## config.mk

```make
export PLATFORM = ihp-sg13g2
export DESIGN_NAME = alu_exec_stage
export DESIGN_NICKNAME = d
export VERILOG_FILES = /design/src/rtl/alu_exec_stage.sv
export SDC_FILE = /design/constraint.sdc
export NUM_CORES = 1
export LEC_CHECK = 0
export ABC_AREA = 1
export BUFFER_PORTS_ARGS = -buffer_cell sg13g2_buf_2
export CAP_MARGIN = 20
export CORE_MARGIN = 18
export CORE_UTILIZATION = 62
export CTS_CLUSTER_SIZE = 5
export DETAILED_ROUTE_END_ITERATION = 12
export PLACE_DENSITY = 0.87
export SLEW_MARGIN = 5
export SYNTH_ARGS = -nofsm -noshare
export SYNTH_HDL_FRONTEND = slang
export SYNTH_SLANG_ARGS = --single-unit
```

## constraint.sdc

```tcl
create_clock -name Clock -period 4.1 [get_ports Clock]
set_input_delay 0.41 -clock Clock [delete_from_list [all_inputs] [get_ports Clock]]
set_output_delay 0.41 -clock Clock [all_outputs]
set_load 0.02 [all_outputs]
```

## src/rtl/alu_exec_stage.sv

```systemverilog
// alu_exec_stage
//
// Execution stage that sits after ALU_Control. It takes the AluActive strobe
// and the AC0..AC7 operand/carry selects, along with the pipeline operands,
// and computes the ALU result. The stage is two deep and uses valid/ready
// handshaking:
//   - S1 holds the operands of the next operation.
//   - S2 holds the registered result and the architectural C/Z/N/V flags.
// It can sustain one operation per clock.
//
// Parameters
//   WIDTH      datapath width in bits (must be >= 2)
//
// Ports
//   Clock      rising-edge clock
//   Reset_n    synchronous active-low reset
//   InValid    upstream beat valid
//   InReady    stage can accept a beat
//   AluActive  beat is a real ALU op (0 = consume the beat and drop it)
//   AluCtrl    {AC7..AC0} operand / carry / op selects
//   Lhs, Rhs   operands
//   OutValid   Result and flags are valid
//   OutReady   downstream accepts the result
//   Result     registered result
//   FlagC/Z/N/V architectural flags
//   FlagP      even-parity flag (only when ALU_PARITY_FLAG_EN is defined)
//
// Configuration
//   ALU_PARITY_FLAG_EN  when defined, adds the FlagP output and the parity logic.

module alu_exec_stage #(
    parameter int WIDTH = 8
) (
    input  logic             Clock,
    input  logic             Reset_n,
    input  logic             InValid,
    output logic             InReady,
    input  logic             AluActive,
    input  logic [7:0]       AluCtrl,
    input  logic [WIDTH-1:0] Lhs,
    input  logic [WIDTH-1:0] Rhs,
    output logic             OutValid,
    input  logic             OutReady,
    output logic [WIDTH-1:0] Result,
    output logic             FlagC,
    output logic             FlagZ,
    output logic             FlagN,
    output logic             FlagV
`ifdef ALU_PARITY_FLAG_EN
    ,
    output logic             FlagP
`endif
);

    logic             s1_valid;
    logic [7:0]       s1_ctrl;
    logic [WIDTH-1:0] s1_lhs;
    logic [WIDTH-1:0] s1_rhs;

    logic             adv;
    logic             load;

    logic [WIDTH-1:0] lhs_op;
    logic [WIDTH-1:0] rhs_op;
    logic             cin;
    logic [WIDTH:0]   sum;
    logic [WIDTH-1:0] res;
    logic             next_c;
    logic             next_v;

    // S1 moves into S2 whenever the output register is empty or is being
    // drained in this same clock. That lets a new beat load while the previous
    // one advances, so the stage keeps full throughput.
    assign adv     = s1_valid && (!OutValid || OutReady);
    assign InReady = Reset_n && (!s1_valid || adv);
    assign load    = InValid && InReady && AluActive;

    always_comb begin
        lhs_op = s1_lhs;
        rhs_op = s1_rhs;
        cin    = 1'b0;
        sum    = '0;
        res    = '0;
        next_c = FlagC;
        next_v = 1'b0;

        case (s1_ctrl[5:4])
            2'd0:    lhs_op = s1_lhs;
            2'd1:    lhs_op = '0;
            2'd2:    lhs_op = s1_rhs;
            default: lhs_op = '1;
        endcase

        // In logic ops, AC[1:0] selects the function, not the right operand.
        if (s1_ctrl[3]) begin
            rhs_op = s1_rhs;
        end else begin
            case (s1_ctrl[1:0])
                2'd0:    rhs_op = s1_rhs;
                2'd1:    rhs_op = ~s1_rhs;
                2'd2:    rhs_op = '0;
                default: rhs_op = '1;
            endcase
        end

        // The chained carry uses the flag value from before this op updates it.
        cin = s1_ctrl[7] ? FlagC : s1_ctrl[6];
        sum = {1'b0, lhs_op} + {1'b0, rhs_op} + {{WIDTH{1'b0}}, cin};

        if (!s1_ctrl[3] && !s1_ctrl[2]) begin
            res    = sum[WIDTH-1:0];
            next_c = sum[WIDTH];
            next_v = (lhs_op[WIDTH-1] == rhs_op[WIDTH-1]) &&
                     (sum[WIDTH-1] != lhs_op[WIDTH-1]);
        end else if (!s1_ctrl[3]) begin
            res    = {cin, lhs_op[WIDTH-1:1]};
            next_c = lhs_op[0];
        end else begin
            case (s1_ctrl[1:0])
                2'd0:    res = lhs_op & rhs_op;
                2'd1:    res = lhs_op | rhs_op;
                2'd2:    res = lhs_op ^ rhs_op;
                default: res = ~lhs_op;
            endcase
        end
    end

    always_ff @(posedge Clock) begin
        if (!Reset_n) begin
            s1_valid <= 1'b0;
            s1_ctrl  <= '0;
            s1_lhs   <= '0;
            s1_rhs   <= '0;
            OutValid <= 1'b0;
            Result   <= '0;
            FlagC    <= 1'b0;
            FlagZ    <= 1'b0;
            FlagN    <= 1'b0;
            FlagV    <= 1'b0;
`ifdef ALU_PARITY_FLAG_EN
            FlagP    <= 1'b0;
`endif
        end else begin
            // A transferring beat with AluActive=0 is consumed but never enters S1.
            if (load) begin
                s1_valid <= 1'b1;
                s1_ctrl  <= AluCtrl;
                s1_lhs   <= Lhs;
                s1_rhs   <= Rhs;
            end else if (adv) begin
                s1_valid <= 1'b0;
            end

            if (adv) begin
                OutValid <= 1'b1;
                Result   <= res;
                FlagC    <= next_c;
                FlagZ    <= (res == '0);
                FlagN    <= res[WIDTH-1];
                FlagV    <= next_v;
`ifdef ALU_PARITY_FLAG_EN
                FlagP    <= ~^res;
`endif
            end else if (OutValid && OutReady) begin
                OutValid <= 1'b0;
            end
        end
    end

endmodule

```

==> impl_metrics.tcl, run 1 <==
set metrics [dict create \
    arrival_ns 2.09 \
    place_area_um2 5110 \
    finalClockSkew_ns 0.00310 \
    worstMarginPinSlew_ns 0.332 \
    overflow 0 \
    outcome "finished clean" \
    reg2regPathDepth 18 \
    power.leakage_nw 130 \
    ant_nets 0 \
    critPathKind "flop to flop" \
    max_freq_ghz 0.503 \
    drc 0 \
    drt_wl_total_um 8290 \
    port_buffers 42 \
    synth_common_cells "a21oi_1, inv_1, nand2_1, o21ai_1, dfrbpq_1" \
    cp-startpoint "s1_ctrl[3]" \
    yosysMostFrequentCell "a21oi_1" \
    postCtsSetupBuffers 0 \
    crit_end "FlagZ" \
    syn_to_final_growth_pct 18.2 \
    combPwrFrac 0.142 \
    end_kind "flop" \
    use_metal3 0.124 \
    ys_warn_count 1 \
    cellPowerDensity_nw_per_um2 150 \
    die_x_um 121 \
    r2r-start "s1_ctrl[3]" \
    drv_slew 0 \
    drt-wirelength-per-cell_um 18.9 \
    clkSinkCount 37 \
    syn-cell-area_um2 4450 \
    via_count 2407 \
    clockBufferDepth 2 \
    startpoint_type "flop" \
    period_needed_ns 1.99 \
    drv_fanout 0 \
    rrSetupSlack_ns 2.11 \
    drt_pass1_iterations 4 \
    design_area_um2 5260 \
    hold_viol_final 0 \
    top_usage_layer "Metal2" \
    yosysSeqAreaShare 0.408 \
    ys_ff_latch 37 \
    ys_types 25 \
    via_per_inst 5.50 \
    io_pins 43 \
    grt_use_total 0.0827 \
    synth_top_area_frac 0.408 \
    yosysTopAreaCell "dfrbpq_1" \
    antenna_found_initial 0 \
    worstReg2RegEnd "FlagZ" \
    placementRows 22 \
    switchingPower_w 0.000159 \
    cts_tree "done" \
    pwr-share-clk 0.207 \
    max_slew_margin 0.868 \
    start_util 0.637 \
    numCtsBuffers 9 \
    n_tap_cell 0 \
    grt_pass1_wl_um 13500 \
    hp-class "flop to flop" \
    clk_pin_slew_ns 0.04 \
    synth-main-ff-cell "dfrbpq_1" \
    die_area_um2 14600 \
    cts.repair.resized 0 \
    hold_ws_ns 0.292 \
    rsz0062_at_grt "no" \
    p_int_w 0.000630 \
    num_antenna_cells 0 \
    peakVddDrop_mv 2.07 \
    core-area_um2 6990 \
    grt_use_metal4 0.00297 \
    drive_gt1_frac 0.174 \
    insertion_delay_ns 0.22 \
    pwr-share-seq 0.651 \
    gp_congestion 0.508 \
    die_height_um 121 \
    fin_crit_sh 0.485 \
    dpl.hpwl_um 6760 \
    cp_max_fo 6 \
    syn_inst 345 \
    cap_viol_max_count 0 \
    first_iter_violations 133 \
    final_nets 466 \
    switching_share 0.201 \
    cts-root-buf "buf_4" \
    worstPathRequired_ns 4.20 \
    grt.metal2_usage 0.214 \
    grt_max_degree 9 \
    finalSetupViolations 0 \
    avgSynthCellArea_um2 12.9 \
    synth.area.top_cells "dfrbpq_1, a21oi_1, o21ai_1" \
    finalSetupTns_ns 0 \
    h-tree-depth 3 \
    hold_buffers 0 \
    grt_pass1_vias 2379 \
]
[layer usage]
metal / part of all wire / wire length [um] / vias to the layer above
Metal1: - / - / 1310
Metal2: 0.52 / 4270 / 1018
Metal3: 0.42 / 3480 / 79
Metal4: 0.065 / 536 / 0
Metal5: 0 / 0 / -
[stage by stage]
stage / power [W] / cells / util / worst slack, ns
6_report: 0.000789 / 438 / 0.753 / 2.11
5_1_grt: 0.000825 / 438 / 0.753 / 1.83
4_1_cts: 0.000795 / 438 / 0.753 / 2.08
3_3_place_gp: 0.000625 / 426 / 0.732 / 2.16
3_5_place_dp: 0.000629 / 426 / 0.732 / 2.11
2_1_floorplan: 0.000597 / 381 / - / 2.47
[how the worst min path moves through the flow]
stage	startpoint	endpoint	cells past startpoint
3_5_place_dp	s1_lhs[1]	s1_lhs[1]	2
5_1_grt	s1_lhs[6]	s1_lhs[6]	2
2_1_floorplan	s1_lhs[3]	s1_lhs[3]	2
6_report	s1_lhs[6]	s1_lhs[6]	2
3_3_place_gp	s1_lhs[5]	s1_lhs[5]	2
4_1_cts	s1_lhs[1]	s1_lhs[1]	2
[logic make-up (layout without fill, tap and decap cells)]
kind of cell / count (synthesis) / count (layout) / share of synthesized area
other cells: 1 / 37 / 0.00163
buf+inv: 66 / 123 / 0.0930
simple gates: 123 / 123 / 0.234
xor+xnor: 10 / 10 / 0.0326
compound gates: 108 / 108 / 0.231
flops: 37 / 37 / 0.408
[cell usage in the layout (no fill, tap or decap), drive strengths merged]
master,n
dfrbpq,37
a221oi,7
o21ai,40
nor2,23
nor2b,9
a22oi,6
xor2,1
or2,1
and2,1
buf,68
xnor2,9
nand2b,6
nor3,3
a21oi,55
and3,1
nand2,59
tiehi,37
nand3,20
inv,55
[area by class of cell]
type                            count  area, um2
Multi-Input combinational cell    241       2210
Timing Repair Buffer               59        504
Sequential cell                    37       1810
Tie cell                           37        269
Clock buffer                        9        131
Clock inverter                      3       16.3
Inverter                           52        312
Fill cell                         349       1730
[worst max-delay path: stages (launching register included)]
cell,delay (ns)
dfrbpq_1,0.30
inv_8,0.05
nand2_2,0.05
buf_1,0.14
nand2_2,0.06
xnor2_1,0.11
nand2_1,0.11
nand2_1,0.05
nand3_1,0.08
nor3_1,0.10
nor2b_1,0.06
nor3_1,0.16
nand2_1,0.10
nor2_1,0.07
nand3_1,0.10
nor2_1,0.08
nor2b_2,0.11
nand3_1,0.08
a21oi_1,0.07
[state kept, by name, summed over array words and instances, names as in the netlist]
name	count
s1_ctrl	8
s1_lhs	8
FlagZ	1
FlagV	1
s1_valid	1
Result	8
OutValid	1
s1_rhs	8
FlagC	1
[power groups by stage]
stage	combinational, W	clock, W	sequential (W)
floorplan	0.0000779	0	0.000519
global placement	0.000107	0	0.000519
detailed placement	0.000110	0	0.000519
CTS	0.000111	0.000171	0.000513
global route	0.000126	0.000185	0.000514
finish	0.000112	0.000163	0.000513
(Power assumes the default switching activity.)
==> inputs of run 2 (changes only) <==
--- a/config.mk
+++ b/config.mk
@@ -9,10 +9,10 @@
 export BUFFER_PORTS_ARGS = -buffer_cell sg13g2_buf_2
 export CAP_MARGIN = 20
 export CORE_MARGIN = 18
-export CORE_UTILIZATION = 62
+export CORE_UTILIZATION = 52
 export CTS_CLUSTER_SIZE = 5
 export DETAILED_ROUTE_END_ITERATION = 12
-export PLACE_DENSITY = 0.87
+export PLACE_DENSITY = 0.78
 export SLEW_MARGIN = 5
 export SYNTH_ARGS = -nofsm -noshare
 export SYNTH_HDL_FRONTEND = slang
==> constraint.sdc (replaced) <==
create_clock -name Clock -period 1.66 [get_ports Clock]
set_input_delay 0.166 -clock Clock [delete_from_list [all_inputs] [get_ports Clock]]
set_output_delay 0.166 -clock Clock [all_outputs]
set_load 0.02 [all_outputs]
==> run 2 against run 1 <==
Compared with the run above:
- the run now ends with setup timing unresolved
- non-clock buffer count rose by 46
- first-iteration DRC count fell by 28%
- sequential share of layout area fell by 2.3 points
- via count rose by 6.0%
- count of clock-buffer cells in the layout did not move
- fmax rose by 12%
- flip-flop and latch count did not move
- sequential power rose by 150%
- hold slack got worse by 0.15 ns
- wire length rose by 5.7%
- critical path depth rose by 4
- critical path type unchanged
==> impl_metrics.tcl, run 2 (same netlist as run 1, synthesis figures left out) <==
set metrics [dict create \
    reg2regPathDepth 22 \
    clk_pin_slew_ns 0.04 \
    outcome "finished, violations left" \
    drv_fanout 0 \
    cts_tree "done" \
    numCtsBuffers 9 \
    place_ws_ns -0.114 \
    drt_wl_total_um 8770 \
    critPathKind "flop to flop" \
    ant_nets 0 \
    drc 0 \
    drv_slew 0 \
    end_kind "flop" \
    holdPathEnd "s1_ctrl[7]" \
    h-tree-depth 3 \
    r2r-start "s1_ctrl[3]" \
    rrSetupSlack_ns -0.12 \
    drt_pass1_iterations 4 \
    drive_gt1_frac 0.194 \
    io_pins 43 \
    drt-wirelength-per-cell_um 18.1 \
    final_nets 512 \
    grt_pass1_vias 2506 \
    via_count 2552 \
    arrival_ns 1.88 \
    final_cell_mix "buf_1, a21oi_1, inv_1" \
    grt_pass1_wl_um 14300 \
    peakVddDrop_mv 7.70 \
    rsz0062_at_grt "yes" \
    total_power_w 0.00200 \
    die_x_um 128 \
    worstReg2RegEnd "FlagZ" \
    overflow 0 \
    via_per_inst 5.27 \
    insertion_delay_ns 0.23 \
    num_antenna_cells 0 \
    placementRows 24 \
    finalSetupViolations 5 \
    first_iter_violations 96 \
    period_needed_ns 1.78 \
    max_freq_ghz 0.562 \
    syn_to_final_growth_pct 27.0 \
    antenna_found_initial 0 \
    dpl.hpwl_um 7160 \
    n_tap_cell 0 \
    mostFrequentLayoutCell "buf_1" \
    core-area_um2 8360 \
    grt_max_degree 9 \
    clkSinkCount 37 \
    gp_congestion 0.492 \
    cellPowerDensity_nw_per_um2 354 \
    grt_use_total 0.0776 \
    die_height_um 128 \
    worstMarginPinSlew_ns 0.354 \
    cap_viol_max_count 0 \
    max_slew_margin 0.859 \
    worstPathRequired_ns 1.76 \
    clockBufferDepth 2 \
    cts-root-buf "buf_4" \
    violations "setup timing" \
    start_util 0.532 \
    fin_crit_sh 1.07 \
    fin_ws_ns -0.119 \
    holdPathStages 3 \
    power.leakage_nw 193 \
    hold_viol_final 0 \
    port_buffers 42 \
    startpoint_type "flop" \
    hp-class "input port to flop" \
    die_area_um2 16500 \
    cp_max_fo 6 \
    min-delay-start "AluCtrl[7]" \
    finalClockSkew_ns 0.00946 \
]
-- run 2: cell count changes in the layout (fill, tap and decap cells not counted), moves of 3 or more --
cell	change
nand2_2	+3
dfrbpq_1	-4
buf_2	+3
nand2_1	-3
buf_1	+43
dfrbpq_2	+4
-- run 2: timing repair --
item,CTS,global route
gates resized for setup,9,6
setup buffers,3,3
pin swaps,6,9
setup endpoints to repair,5,6
hold buffers,0,0
-- run 2: worst max-delay path by stage --
stage               startpoint  endpoint  cells after the start  slack (ns)
floorplan           s1_ctrl[3]     FlagZ                     22        0.03
detailed placement  s1_ctrl[3]     FlagZ                     18       -0.11
global route        s1_ctrl[3]     FlagZ                     22       -0.26
global placement    s1_ctrl[4]     FlagZ                     16       -0.06
finish              s1_ctrl[3]     FlagZ                     22       -0.12
CTS                 s1_ctrl[3]     FlagZ                     22       -0.08
-- run 2: final cells by class --
cell class                 instances  area [um2]
tie                               37         269
clock inverter                     3        16.3
inverter                          52         316
sequential                        37        1820
multi-input combinational        241        2250
clock buffer                       9         131
timing repair buffer             105         844
fill                             464        2710
-- run 2: layer usage --
metal   routed length (um)  vias to the layer above  GRT usage
Metal5                   0                        -          0
Metal4                 367                        0    0.00321
Metal3                3570                       59      0.116
Metal2                4830                     1087      0.202
Metal1                   -                     1406          -
-- run 2: per-stage QoR --
step	util	TNS (ns)	hold slack, ns	instance area, um2	cells
3_5_place_dp	0.648	-0.278	0.285	5410	467
5_1_grt	0.676	-1.04	0.124	5650	484
6_report	0.676	-0.381	0.145	5650	484
4_1_cts	0.672	-0.216	0.134	5620	482
2_1_floorplan	-	0	0.266	4710	381
3_3_place_gp	0.648	-0.0617	0.281	5410	467
-- run 2: power breakdown --
part | switching [W] | total (W) | internal [W]
clock | 0.000206 | 0.000410 | 0.000204
sequential | 0.0000153 | 0.00127 | 0.00125
combinational | 0.000194 | 0.000321 | 0.000127
-- run 2: critical path: stages (launching register included) --
cell and delay (ns):
dfrbpq_2 0.21, inv_8 0.03, nand2_2 0.09, nand2_2 0.05, xnor2_1 0.14, nor2_2 0.09
inv_4 0.03, nand2_2 0.06, inv_2 0.04, nand2_2 0.06, nand2_2 0.05, nand2_2 0.05
nand2_2 0.05, nand2_2 0.06, nand2_2 0.04, nand2_2 0.06, nand3_1 0.05, nand3_1 0.14
nand2_2 0.07, nand2_2 0.05, nand3_1 0.06, nand3_1 0.10, a21oi_1 0.09
==> inputs of run 3 (changes only) <==
--- a/config.mk
+++ b/config.mk
@@ -13,6 +13,7 @@
 export CTS_CLUSTER_SIZE = 5
 export DETAILED_ROUTE_END_ITERATION = 12
 export PLACE_DENSITY = 0.78
+export REMOVE_ABC_BUFFERS = 1
 export SLEW_MARGIN = 5
 export SYNTH_ARGS = -nofsm -noshare
 export SYNTH_HDL_FRONTEND = slang
==> run 3 against run 2 <==
Compared with the run above:
- the run still ends with setup timing unresolved
- clock power is essentially flat
- global-route usage grew 0.43 points
- sequential power is essentially flat
- fmax shrank 0.24%
- flip-flop and latch count is the same
- total power grew 1.4%
- highest routed layer unchanged
==> impl_metrics.tcl, run 3 (same netlist as run 1, synthesis figures left out) <==
set metrics [dict create \
    wl_metal2_um 5330 \
    via_count 2707 \
    drt-wirelength-per-cell_um 19.1 \
    io_pins 43 \
    holdPathEnd "s1_lhs[2]" \
    insertion_delay_ns 0.23 \
    n_tap_cell 0 \
    cp_max_fo 6 \
    die_x_um 128 \
    ant_nets 0 \
    dp.cells 478 \
    dr_wl_metal3_um 3810 \
    fin_ws_ns -0.124 \
    dpl.hpwl_um 7750 \
    layoutNonFillerInstCount 504 \
    worstPathCellList "inv_8, nand2_2, buf_2, buf_1, nand2_1, xnor2_1, nand2b_2, nand2_1, inv_2, a221oi_1, a22oi_1, nand2_1, nand3_1, nor2_1, nor2b_2, nand3_1, a21oi_1" \
    slowest_delay_ns 0.22 \
    hold_viol_final 0 \
    max_slew_margin 0.876 \
    finalClockSkew_ns 0.00673 \
    grt_use_total 0.0819 \
    violations "setup timing" \
    port_buffers 42 \
    min-delay-start "Lhs[2]" \
    grt_max_degree 9 \
    finalSetupViolations 5 \
    clkSinkCount 37 \
    hp-class "input port to flop" \
    start_util 0.532 \
    first_iter_violations 192 \
    die_area_um2 16500 \
    cts_tree "done" \
    drv_fanout 0 \
    worstMarginPinSlew_ns 0.311 \
    grt_pass1_vias 2538 \
    gp_congestion 0.514 \
    drv_slew 0 \
    mostFrequentLayoutCell "buf_1" \
    peakVddDrop_mv 5.19 \
    rrSetupSlack_ns -0.12 \
    fin_crit_sh 1.07 \
    via_per_inst 5.37 \
    route.metal4.wl_um 482 \
    reg2regPathDepth 17 \
    rsz0062_at_grt "yes" \
    drt_wl_total_um 9620 \
    place_ws_ns -0.105 \
    r2r-start "s1_ctrl[3]" \
    syn_to_final_growth_pct 31.0 \
    die_height_um 128 \
    cap_viol_max_count 0 \
    period_needed_ns 1.78 \
    h-tree-depth 3 \
    worst_path_max_delay_cell "dfrbpq_2" \
    critPathKind "flop to flop" \
    drc 0 \
    final_cell_mix "buf_1, a21oi_1, buf_2" \
    placementRows 24 \
    drt_pass1_iterations 4 \
    numCtsBuffers 9 \
    antenna_found_initial 0 \
    max_freq_ghz 0.561 \
    grt_pass1_wl_um 14900 \
    worstReg2RegEnd "FlagZ" \
    cpMostUsedCell "nand2_1" \
    holdPathStages 3 \
    core-area_um2 8360 \
    arrival_ns 1.88 \
    finalSetupTns_ns -0.462 \
    end_kind "flop" \
    final_nets 532 \
    cellPowerDensity_nw_per_um2 348 \
    cp-startpoint "s1_ctrl[3]" \
    drive_gt1_frac 0.206 \
    startpoint_type "flop" \
    overflow 0 \
    clk_pin_slew_ns 0.04 \
    outcome "finished, violations left" \
    num_antenna_cells 0 \
    power.leakage_nw 185 \
    cts-root-buf "buf_4" \
    clockBufferDepth 2 \
    worstPathRequired_ns 1.76 \
]
## run 3: through the flow
stage          utilization  hold slack [ns]  area [um2]  power [W]
6_report             0.697            0.141        5830    0.00203
5_1_grt              0.697            0.111        5830    0.00212
4_1_cts              0.684            0.127        5720    0.00202
3_5_place_dp         0.659            0.280        5510    0.00160
3_3_place_gp         0.659            0.278        5510    0.00159
2_1_floorplan            -            0.253        4610    0.00147
## run 3: power breakdown
part           switching (W)  internal (W)  total [W]
sequential         0.0000161       0.00125    0.00127
combinational       0.000205      0.000142   0.000347
clock               0.000208      0.000204   0.000412
## run 3: cell type report
| cell class | instances | area (um2) |
|---|---|---|
| fillers | 434 | 2530 |
| multi-input cells | 241 | 2270 |
| flip-flops and latches | 37 | 1820 |
| repair buffers | 125 | 1010 |
| inverters | 52 | 316 |
| tie cells | 37 | 269 |
| clock buffers | 9 | 131 |
| clock inverters | 3 | 16.3 |
## run 3: metal layers
layer | GRT usage | share of wire
Metal5 | 0 | 0
Metal4 | 0.000875 | 0.050
Metal3 | 0.114 | 0.40
Metal2 | 0.227 | 0.55
## run 3: worst max-delay path by stage
stage	endpoint	slack (ns)
CTS	FlagZ	-0.05
global route	FlagZ	-0.26
detailed placement	FlagZ	-0.10
floorplan	s1_ctrl[0]	-0.23
finish	FlagZ	-0.12
global placement	FlagZ	-0.07
## run 3: critical path, delay by kind of cell (launching register included)
family	cells	cell delay, ns
compound gates	3	0.35
xor+xnor	1	0.11
buf+inv	4	0.25
flops	1	0.22
simple gates	9	0.72
## run 3: repair_timing
item / 4_1_cts / 5_1_grt
gates resized for setup: 8 / 13
hold buffers: 0 / 0
setup buffers: 6 / 9
pin swaps: 7 / 15
endpoints found under the setup margin: 5 / 6
